**config.mk**
```make
export PLATFORM = ihp-sg13g2
export DESIGN_NAME = lemmings_array
export DESIGN_NICKNAME = d
export VERILOG_FILES = /design/src/rtl/lemmings_array.sv
export SDC_FILE = /design/constraint.sdc
export NUM_CORES = 1
export LEC_CHECK = 0
export ABC_AREA = 1
export BUFFER_PORTS_ARGS = -buffer_cell sg13g2_buf_2
export CORE_MARGIN = 30
export CORE_UTILIZATION = 50
export CTS_CLUSTER_SIZE = 7
export DETAILED_ROUTE_END_ITERATION = 8
export PLACE_DENSITY = 0.76
export REMOVE_ABC_BUFFERS = 1
export SYNTH_ARGS = -nofsm -noshare
export SYNTH_HDL_FRONTEND = slang
export SYNTH_SLANG_ARGS = --single-unit
export TNS_END_PERCENT = 20
```
**constraint.sdc**
```tcl
create_clock -name sys_clk -period 0.8 [get_ports sys_clk]
set_input_delay 0 -clock sys_clk [delete_from_list [all_inputs] [get_ports sys_clk]]
set_output_delay 0 -clock sys_clk [all_outputs]
set_load 0.01 [all_outputs]
```
**src/rtl/lemmings_array.sv**
```systemverilog
// NUM_LEM independent walk/fall/dig lemmings with fatal-fall detection and a
// live-population count. One lane instance per lemming.

module lemmings_lane #(
   parameter int FALL_MAX = 20
) (
   input  logic clk_i,
   input  logic rst_ni,
   input  logic ground_i,
   input  logic dig_i,
   input  logic bump_left_i,
   input  logic bump_right_i,
   output logic walk_left_o,
   output logic walk_right_o,
   output logic aaah_o,
   output logic digging_o,
   output logic alive_o
);
   localparam int CW = $clog2(FALL_MAX + 2);

   typedef enum logic [2:0] {
      WALK_L, WALK_R, FALL_L, FALL_R, DIG_L, DIG_R, SPLAT
   } st_e;

   st_e           state_q, state_d;
   logic [CW-1:0] cnt_q, cnt_d;
   logic [4:0]    out_q;

   // {alive, digging, aaah, walk_right, walk_left}
   function automatic logic [4:0] decode(input st_e s);
      case (s)
         WALK_L:        decode = 5'b10001;
         WALK_R:        decode = 5'b10010;
         FALL_L,FALL_R: decode = 5'b10100;
         DIG_L, DIG_R:  decode = 5'b11000;
         default:       decode = 5'b00000;
      endcase
   endfunction

   always_comb begin
      state_d = state_q;
      cnt_d   = '0;
      case (state_q)
         WALK_L: begin
            if (!ground_i)        state_d = FALL_L;
            else if (dig_i)       state_d = DIG_L;
            else if (bump_left_i) state_d = WALK_R;
         end
         WALK_R: begin
            if (!ground_i)         state_d = FALL_R;
            else if (dig_i)        state_d = DIG_R;
            else if (bump_right_i) state_d = WALK_L;
         end
         DIG_L: if (!ground_i) state_d = FALL_L;
         DIG_R: if (!ground_i) state_d = FALL_R;
         FALL_L, FALL_R: begin
            // Counter saturates so very long falls can never wrap into survival.
            if (!ground_i)
               cnt_d = (cnt_q == CW'(FALL_MAX)) ? cnt_q : cnt_q + 1'b1;
            else if (cnt_q == CW'(FALL_MAX))
               state_d = SPLAT;
            else
               state_d = (state_q == FALL_L) ? WALK_L : WALK_R;
         end
         default: state_d = SPLAT;
      endcase
   end

   always_ff @(posedge clk_i or negedge rst_ni) begin
      if (!rst_ni) begin
         state_q <= WALK_L;
         cnt_q   <= '0;
         out_q   <= 5'b10001;
      end else begin
         state_q <= state_d;
         cnt_q   <= cnt_d;
         out_q   <= decode(state_d);
      end
   end

   assign {alive_o, digging_o, aaah_o, walk_right_o, walk_left_o} = out_q;
endmodule

module lemmings_array #(
   parameter int NUM_LEM  = 4,
   parameter int FALL_MAX = 20
) (
   input  logic                         sys_clk,
   input  logic                         sys_rst_n,
   input  logic [NUM_LEM-1:0]           bump_left,
   input  logic [NUM_LEM-1:0]           bump_right,
   input  logic [NUM_LEM-1:0]           ground,
   input  logic [NUM_LEM-1:0]           dig,
   output logic [NUM_LEM-1:0]           walk_left,
   output logic [NUM_LEM-1:0]           walk_right,
   output logic [NUM_LEM-1:0]           aaah,
   output logic [NUM_LEM-1:0]           digging,
   output logic [$clog2(NUM_LEM+1)-1:0] alive_cnt
);
   localparam int AW = $clog2(NUM_LEM + 1);

   logic [NUM_LEM-1:0] alive;

   for (genvar i = 0; i < NUM_LEM; i++) begin : g_lane
      lemmings_lane #(.FALL_MAX(FALL_MAX)) u_lane (
         .clk_i        (sys_clk),
         .rst_ni       (sys_rst_n),
         .ground_i     (ground[i]),
         .dig_i        (dig[i]),
         .bump_left_i  (bump_left[i]),
         .bump_right_i (bump_right[i]),
         .walk_left_o  (walk_left[i]),
         .walk_right_o (walk_right[i]),
         .aaah_o       (aaah[i]),
         .digging_o    (digging[i]),
         .alive_o      (alive[i])
      );
   end

   always_comb begin
      alive_cnt = '0;
      for (int i = 0; i < NUM_LEM; i++)
         alive_cnt = alive_cnt + AW'(alive[i]);
   end
endmodule

```
==> out/qor.txt, run 1 <==
crit path launch type: register
Hold Path Cell Cnt: 5
reg-to-reg critical path startpoint: g_lane[3].u_lane.cnt_q[3]
Hold Vio Cnt, Final: 0
antenna violations before repair: 0
min-delay src: ground[3]
Max Clock Freq: 1003 MHz
Tapcell Cnt: 0
Syn Area/Cell: 16.18 um2
outcome: complete, but fails checks
via count: 1665
Max transition margin: 91.90%
hold endpoint: g_lane[3].u_lane.out_q[3]
layout cell share with drive strength beyond 1: 36.68%
CP top delay family: buffers and inverters
WP buf/inv: 2
design internal power: 4.841 mW
Worst R2R Setup Slack: -0.02 ns
Placer Congestion: 0.4971
# port buffers: 36
reg2reg path depth: 9
CTS Sinks: 52
Worst-Margin Slew: 0.2031 ns
Hold Path Class: in -> reg
Slew Viols, Final: 0
mux contribution to synthesized area: 0%
Comb power frac: 15.2%
root buf cell: buf_4
DP Worst Slack: -0.03238 ns
CTS tree: done
switching power: 1.160 mW
Seq pwr share: 68.6%
post-synthesis compound-gate area fraction: 1.875%
FF+latch area: 0.002576 mm2
largest net degree at the start of global routing: 9
Final Setup Violations: 6
ranking of synthesized cells by area: dfrbpq_1, inv_1, nor2_1
switch share: 19.33%
Setup Skew: 0.004335 ns
core area: 0.008317 mm2
Crit Path Category: reg -> out
yosys warns: 1
gr usage total: 3.851%
Num CTS Buffers: 9
Initial Util: 51.18%
Max IR drop VDD: 10.55 mV
maximum clock insertion buffer count: 2
Routed WL: 6374 um
Cell variety after synth: 23
vias in the first global route: 1768
power per cell area: 1208 mW/mm2
CP required: 0.80 ns
final setup margin: -0.1971 ns
DR iter-0 viols: 101
most frequent CP cell: xnor2_1
Main synth FF type: dfrbpq_1
Clk Latency, worst-skew pair: 0.23 ns
Crit Path Max Fanout: 3
nets@finish: 335
drt wl/cell: 19.98 um
simple-gate share of the synthesized area: 26.94%
first drt pass iteration count: 4
Worst-path clk slew: 0.05 ns
P_leak: 237.1 nW
first-pass GRT wire length: 10250 um
failing checks: setup timing
synthesized area: 0.004257 mm2
Synth-to-Final Area Change: 16.71%
Slowest cell on crit path: dfrbpq_2
post-route insts no fill: 319
Die Y-Extent: 152.3 um
DRT antenna net count: 0
Post-DP HPWL: 4990 um
FILL cells: 434
Worst setup EP type: output port
post-synthesis xor/xnor area fraction: 1.364%
Worst R2R End: g_lane[3].u_lane.out_q[0]
Multi-input gate area: 0.001364 mm2
RSZ-0062 raised after global routing: true
CP arrival: 1.00 ns
Die Wd: 152.3 um
CP cell instances: nor2_2 -> nand2b_1 -> xnor2_1 -> buf_1 -> xnor2_1 -> buf_2
Tcrit/Tclk final: 124.6%
Yosys top cell by area: dfrbpq_1
CP max stage delay: 0.19 ns
synthesized instance count: 263
Synth top area share: 59.85%
# IOs: 37
max-fanout violation count: 0
global route overflow: 0
post-synthesis sequential area ratio: 59.85%
DRC violations left: 0
most frequent cell after synthesis: dfrbpq_1
placed cells: 299
power share of the clock group: 16.2%
max cap viols: 0
largest family of logic cells by synthesized area: simple AND/OR/NAND/NOR gates
DR vias/cell: 5.219
H-tree levels: 3
n_diodes: 0
row count: 24
Final min period: 0.9971 ns
DIE AREA: 0.02318 mm2
Synth top cells by count: dfrbpq_1, inv_1, nor2_1
flops & latches, synth: 52
registers in the layout, summed over array words and instances (netlist names):
register / flops
g_lane.u_lane.state_q: 12
g_lane.u_lane.out_q: 20
g_lane.u_lane.cnt_q: 20
power by group through the flow:
| stage | clock, mW | combinational, mW | sequential (mW) |
|---|---|---|---|
| floorplan | 0 | 0.461 | 4.15 |
| global placement | 0 | 0.842 | 4.14 |
| detailed placement | 0 | 0.856 | 4.15 |
| CTS | 1.01 | 0.877 | 4.10 |
| global route | 1.09 | 1.01 | 4.14 |
| finish | 0.971 | 0.913 | 4.12 |
through the flow:
step | util (%) | hold slack (ns) | total power, mW | setup TNS, ns | cell area (um2)
final | 59.73 | 0.01854 | 6.002 | -0.5426 | 4968
after global routing | 59.73 | 0.02855 | 6.235 | -1.246 | 4968
after CTS | 58.22 | 0.007323 | 5.987 | -0.5697 | 4843
after detailed placement | 55.24 | 0.2221 | 5.002 | -0.07606 | 4594
after global placement | 55.24 | 0.2227 | 4.983 | -0.009441 | 4594
after floorplan | - | 0.09701 | 4.612 | 0 | 4140
layout make-up:
type	count	area share, %
multi-input cells	141	27.47
flip-flops and latches	52	51.86
repair buffers	59	11.18
clock inverters	4	0.4383
clock buffers	9	2.630
inverters	54	6.428
repair_timing:
action                                 4_1_cts  5_1_grt
setup endpoints to repair                    8       29
resized for setup                            6       36
endpoints found under the hold margin        5        1
pin swaps                                    1       11
hold buffers                                 5        1
gates cloned                                 0        0
setup buffers                                0        2
routing by layer:
| layer | vias to the layer above | share of wire, % | track usage, % | wire (um) |
|---|---|---|---|---|
| Metal3 | 6 | 44 | 6.402 | 2808 |
| Metal2 | 713 | 56 | 9.318 | 3543 |
| Metal4 | 0 | 0.35 | 0 | 22 |
| Metal5 | - | 0 | 0 | 0 |
| Metal1 | 946 | - | - | - |
logic make-up after synthesis:
logic type	after synthesis
and+or+nand+nor	129
buffers and inverters	70
AOI/OAI and AO/OA	8
DFF	52
xor gates and xnor gates	4
tightest hold or removal path, stage by stage:
cell and delay [ns]:
buf_2 0.07, inv_2 0.03, nor2_2 0.03, inv_1 0.04, nor2_1 0.04
how the worst max path moves through the flow:
| stage | startpoint | endpoint | slack [ns] | depth (start not counted) |
|---|---|---|---|---|
| 5_1_grt | g_lane[1].u_lane.out_q[4] | alive_cnt[0] | -0.27 | 6 |
| 6_report | g_lane[1].u_lane.out_q[4] | alive_cnt[0] | -0.20 | 6 |
| 3_3_place_gp | g_lane[0].u_lane.state_q[2] | g_lane[0].u_lane.out_q[1] | -0.009 | 5 |
| 4_1_cts | g_lane[1].u_lane.out_q[4] | alive_cnt[1] | -0.20 | 7 |
| 2_1_floorplan | g_lane[3].u_lane.cnt_q[3] | g_lane[3].u_lane.out_q[1] | 0.06 | 8 |
| 3_5_place_dp | g_lane[0].u_lane.state_q[2] | g_lane[0].u_lane.out_q[1] | -0.03 | 5 |
layout by cell type (no fill, tap or decap), types with 4 or more instances in the layout:
master,count
inv_1,46
buf_2,37
dfrbpq_1,36
nor2_1,22
nor2_2,17
nand2_2,17
nand2_1,17
nor3_1,17
dfrbpq_2,16
buf_1,15
nand3_1,12
inv_2,11
buf_4,10
nand4_1,7
dlygate4sd3_1,5
a21oi_1,4
xnor2_1,4
and3_1,4
No activity file was read; power rests on OpenSTA's default activity.
==> run 2: changes to the inputs <==
==> constraint.sdc (replaced) <==
create_clock -name sys_clk -period 0.8 [get_ports sys_clk]
set_input_delay 0.04 -clock sys_clk [delete_from_list [all_inputs] [get_ports sys_clk]]
set_output_delay 0.04 -clock sys_clk [all_outputs]
set_load 0.01 [all_outputs]
==> run 2 against run 1 <==
Compared with the run above:
- clock power is essentially flat
- the flow still finishes with violations (setup timing)
- die area is the same
- sequential share of layout area grew 0.78 points
==> out/qor.txt, run 2 (synthesized netlist as in run 1, its figures left out) <==
failing checks: setup timing
Setup Skew: 0.004591 ns (+0.0002559 ns)
CP cell instances: nor2_2 -> nand2b_1 -> xnor2_1 -> nand3_1 -> inv_1 -> nor2_1 -> buf_2
Initial Util: 51.18% (unchanged)
CP max stage delay: 0.19 ns (about the same)
global route overflow: 0 (unchanged)
Worst R2R Setup Slack: 0 ns (+0.02 ns)
Slew Viols, Final: 0 (unchanged)
DRC violations left: 0 (unchanged)
max-fanout violation count: 0 (unchanged)
first-pass GRT wire length: 10100 um (-1.4%)
reg2reg path depth: 5 (-4)
Crit Path Category: reg -> out
reg-to-reg critical path startpoint: g_lane[2].u_lane.state_q[2]
core area: 0.008317 mm2 (unchanged)
# port buffers: 36 (unchanged)
post-route insts no fill: 316 (-0.94%)
final setup margin: -0.2108 ns (-0.01374 ns)
WP buf/inv: 2 (unchanged)
Worst setup EP type: output port
DR iter-0 viols: 89 (-12%)
Metal4 WL: 72 um (+230%)
antenna violations before repair: 0 (unchanged)
commonest non-fill, non-tap cell in the layout: inv_1
Crit Path Max Fanout: 3 (unchanged)
Hold Vio Cnt, Final: 0 (unchanged)
Synth-to-Final Area Change: 14.58%
Final Setup Violations: 4 (-2)
Die Wd: 152.3 um (unchanged)
CTS Sinks: 52 (unchanged)
biggest regs: g_lane.u_lane.cnt_q: 20 flops, g_lane.u_lane.out_q: 20 flops, g_lane.u_lane.state_q: 12 flops
CP arrival: 0.97 ns (-0.03 ns)
RSZ-0062 raised after global routing: true
via count: 1646 (-1.1%)
Die Y-Extent: 152.3 um (unchanged)
Max Clock Freq: 989.3 MHz (-1.4%)
first drt pass iteration count: 4 (unchanged)
vias in the first global route: 1623 (-8.2%)
CP top delay family: simple AND/OR/NAND/NOR gates
CTS tree: done
Num CTS Buffers: 9 (unchanged)
H-tree levels: 3 (unchanged)
DR vias/cell: 5.209 (-0.20%)
Slowest cell on crit path: dfrbpq_2
max cap viols: 0 (unchanged)
Worst-Margin Slew: 0.2303 ns (+0.02715 ns)
layout cell share with drive strength beyond 1: 35.76% (-0.92 points)
Hold Buf Count CTS: 0 (-5)
maximum clock insertion buffer count: 2 (unchanged)
most frequent cells in the layout: inv_1, dfrbpq_1, buf_2
Final min period: 1.011 ns (+0.01374 ns)
outcome: complete, but fails checks
Tapcell Cnt: 0 (unchanged)
DR WL Metal3: 2788 um (-0.71%)
DRT antenna net count: 0 (unchanged)
Placer Congestion: 0.4964 (-0.14%)
# IOs: 37 (unchanged)
Power Total: 5.991 mW (-0.18%)
Routed WL: 6564 um (+3.0%)
placed cells: 301 (+0.67%)
DIE AREA: 0.02318 mm2 (unchanged)
P_leak: 240.7 nW (+1.5%)
gr usage total: 3.910% (+0.059 points)
wire length on Metal2: 3703 um (+4.5%)
CP required: 0.76 ns (-0.04 ns)
drt wl/cell: 20.77 um (+4.0%)
Worst-path clk slew: 0.05 ns (about the same)
largest net degree at the start of global routing: 9 (unchanged)
nets@finish: 332 (-0.90%)
Max transition margin: 90.82% (-1.1 points)
crit path launch type: register
n_diodes: 0 (unchanged)
Tcrit/Tclk final: 126.4% (+1.7 points)
Post-DP HPWL: 5159 um (+3.4%)
row count: 24 (unchanged)
Max IR drop VDD: 9.981 mV (-5.4%)
Hold Path Class: in -> async
Clk Latency, worst-skew pair: 0.23 ns (about the same)
root buf cell: buf_4
Worst R2R End: g_lane[2].u_lane.out_q[0]
power per cell area: 1228 mW/mm2 (+1.7%)
## run 2: worst register-to-register path, stage by stage, from the launching register on
cell and delay, ns:
dfrbpq_1 0.21, nor2_2 0.07, nor2b_2 0.11, nand2_1 0.05, a22oi_1 0.14, nand3_1 0.10
## run 2: how the worst max path moves through the flow
stage                                      from                         to  cells past startpoint
detailed placement  g_lane[1].u_lane.state_q[2]  g_lane[1].u_lane.out_q[1]                      5
CTS                   g_lane[0].u_lane.out_q[4]               alive_cnt[1]                      7
global route          g_lane[0].u_lane.out_q[4]               alive_cnt[0]                      6
global placement    g_lane[1].u_lane.state_q[2]  g_lane[1].u_lane.out_q[1]                      5
floorplan             g_lane[3].u_lane.cnt_q[3]  g_lane[3].u_lane.out_q[1]                      8
finish                g_lane[0].u_lane.out_q[4]               alive_cnt[1]                      7
## run 2: metal layers
metal / vias to the layer above / GRT usage (%) / part of all wire [%]
Metal5: - / 0 / 0
Metal2: 693 / 10.32 / 56
Metal1: 939 / - / -
Metal3: 14 / 5.838 / 42
Metal4: 0 / 0 / 1.1
## run 2: area by class of cell
class	count	area, um2
clock buffers	9	130.6
clock inverters	4	21.77
fillers	441	3440
inverters	54	321.1
multi-input cells	141	1357
flip-flops and latches	52	2567
repair buffers	56	479.0
## run 2: metrics by stage
step | worst slack [ns] | util [%] | TNS (ns) | hold WS [ns] | area (um2)
CTS | -0.2489 | 57.79 | -0.7110 | 0.01818 | 4806
finish | -0.2108 | 58.64 | -0.6009 | 0.02922 | 4877
floorplan | 0.06086 | - | 0 | 0.1370 | 4140
detailed placement | -0.03710 | 55.37 | -0.06803 | 0.2667 | 4605
global route | -0.2953 | 58.64 | -1.333 | 0.02385 | 4877
global placement | -0.01470 | 55.37 | -0.01470 | 0.2630 | 4605
## run 2: what timing repair did
action | in CTS | in global routing
setup buffers | 2 | 0
pin swaps | 4 | 3
setup endpoints to repair | 10 | 32
resized for setup | 9 | 26
## run 2: power by group
| group | internal (mW) | switching, mW |
|---|---|---|
| clock | 0.429 | 0.544 |
| combinational | 0.385 | 0.513 |
| sequential | 4.01 | 0.110 |
| total | 4.82 | 1.17 |
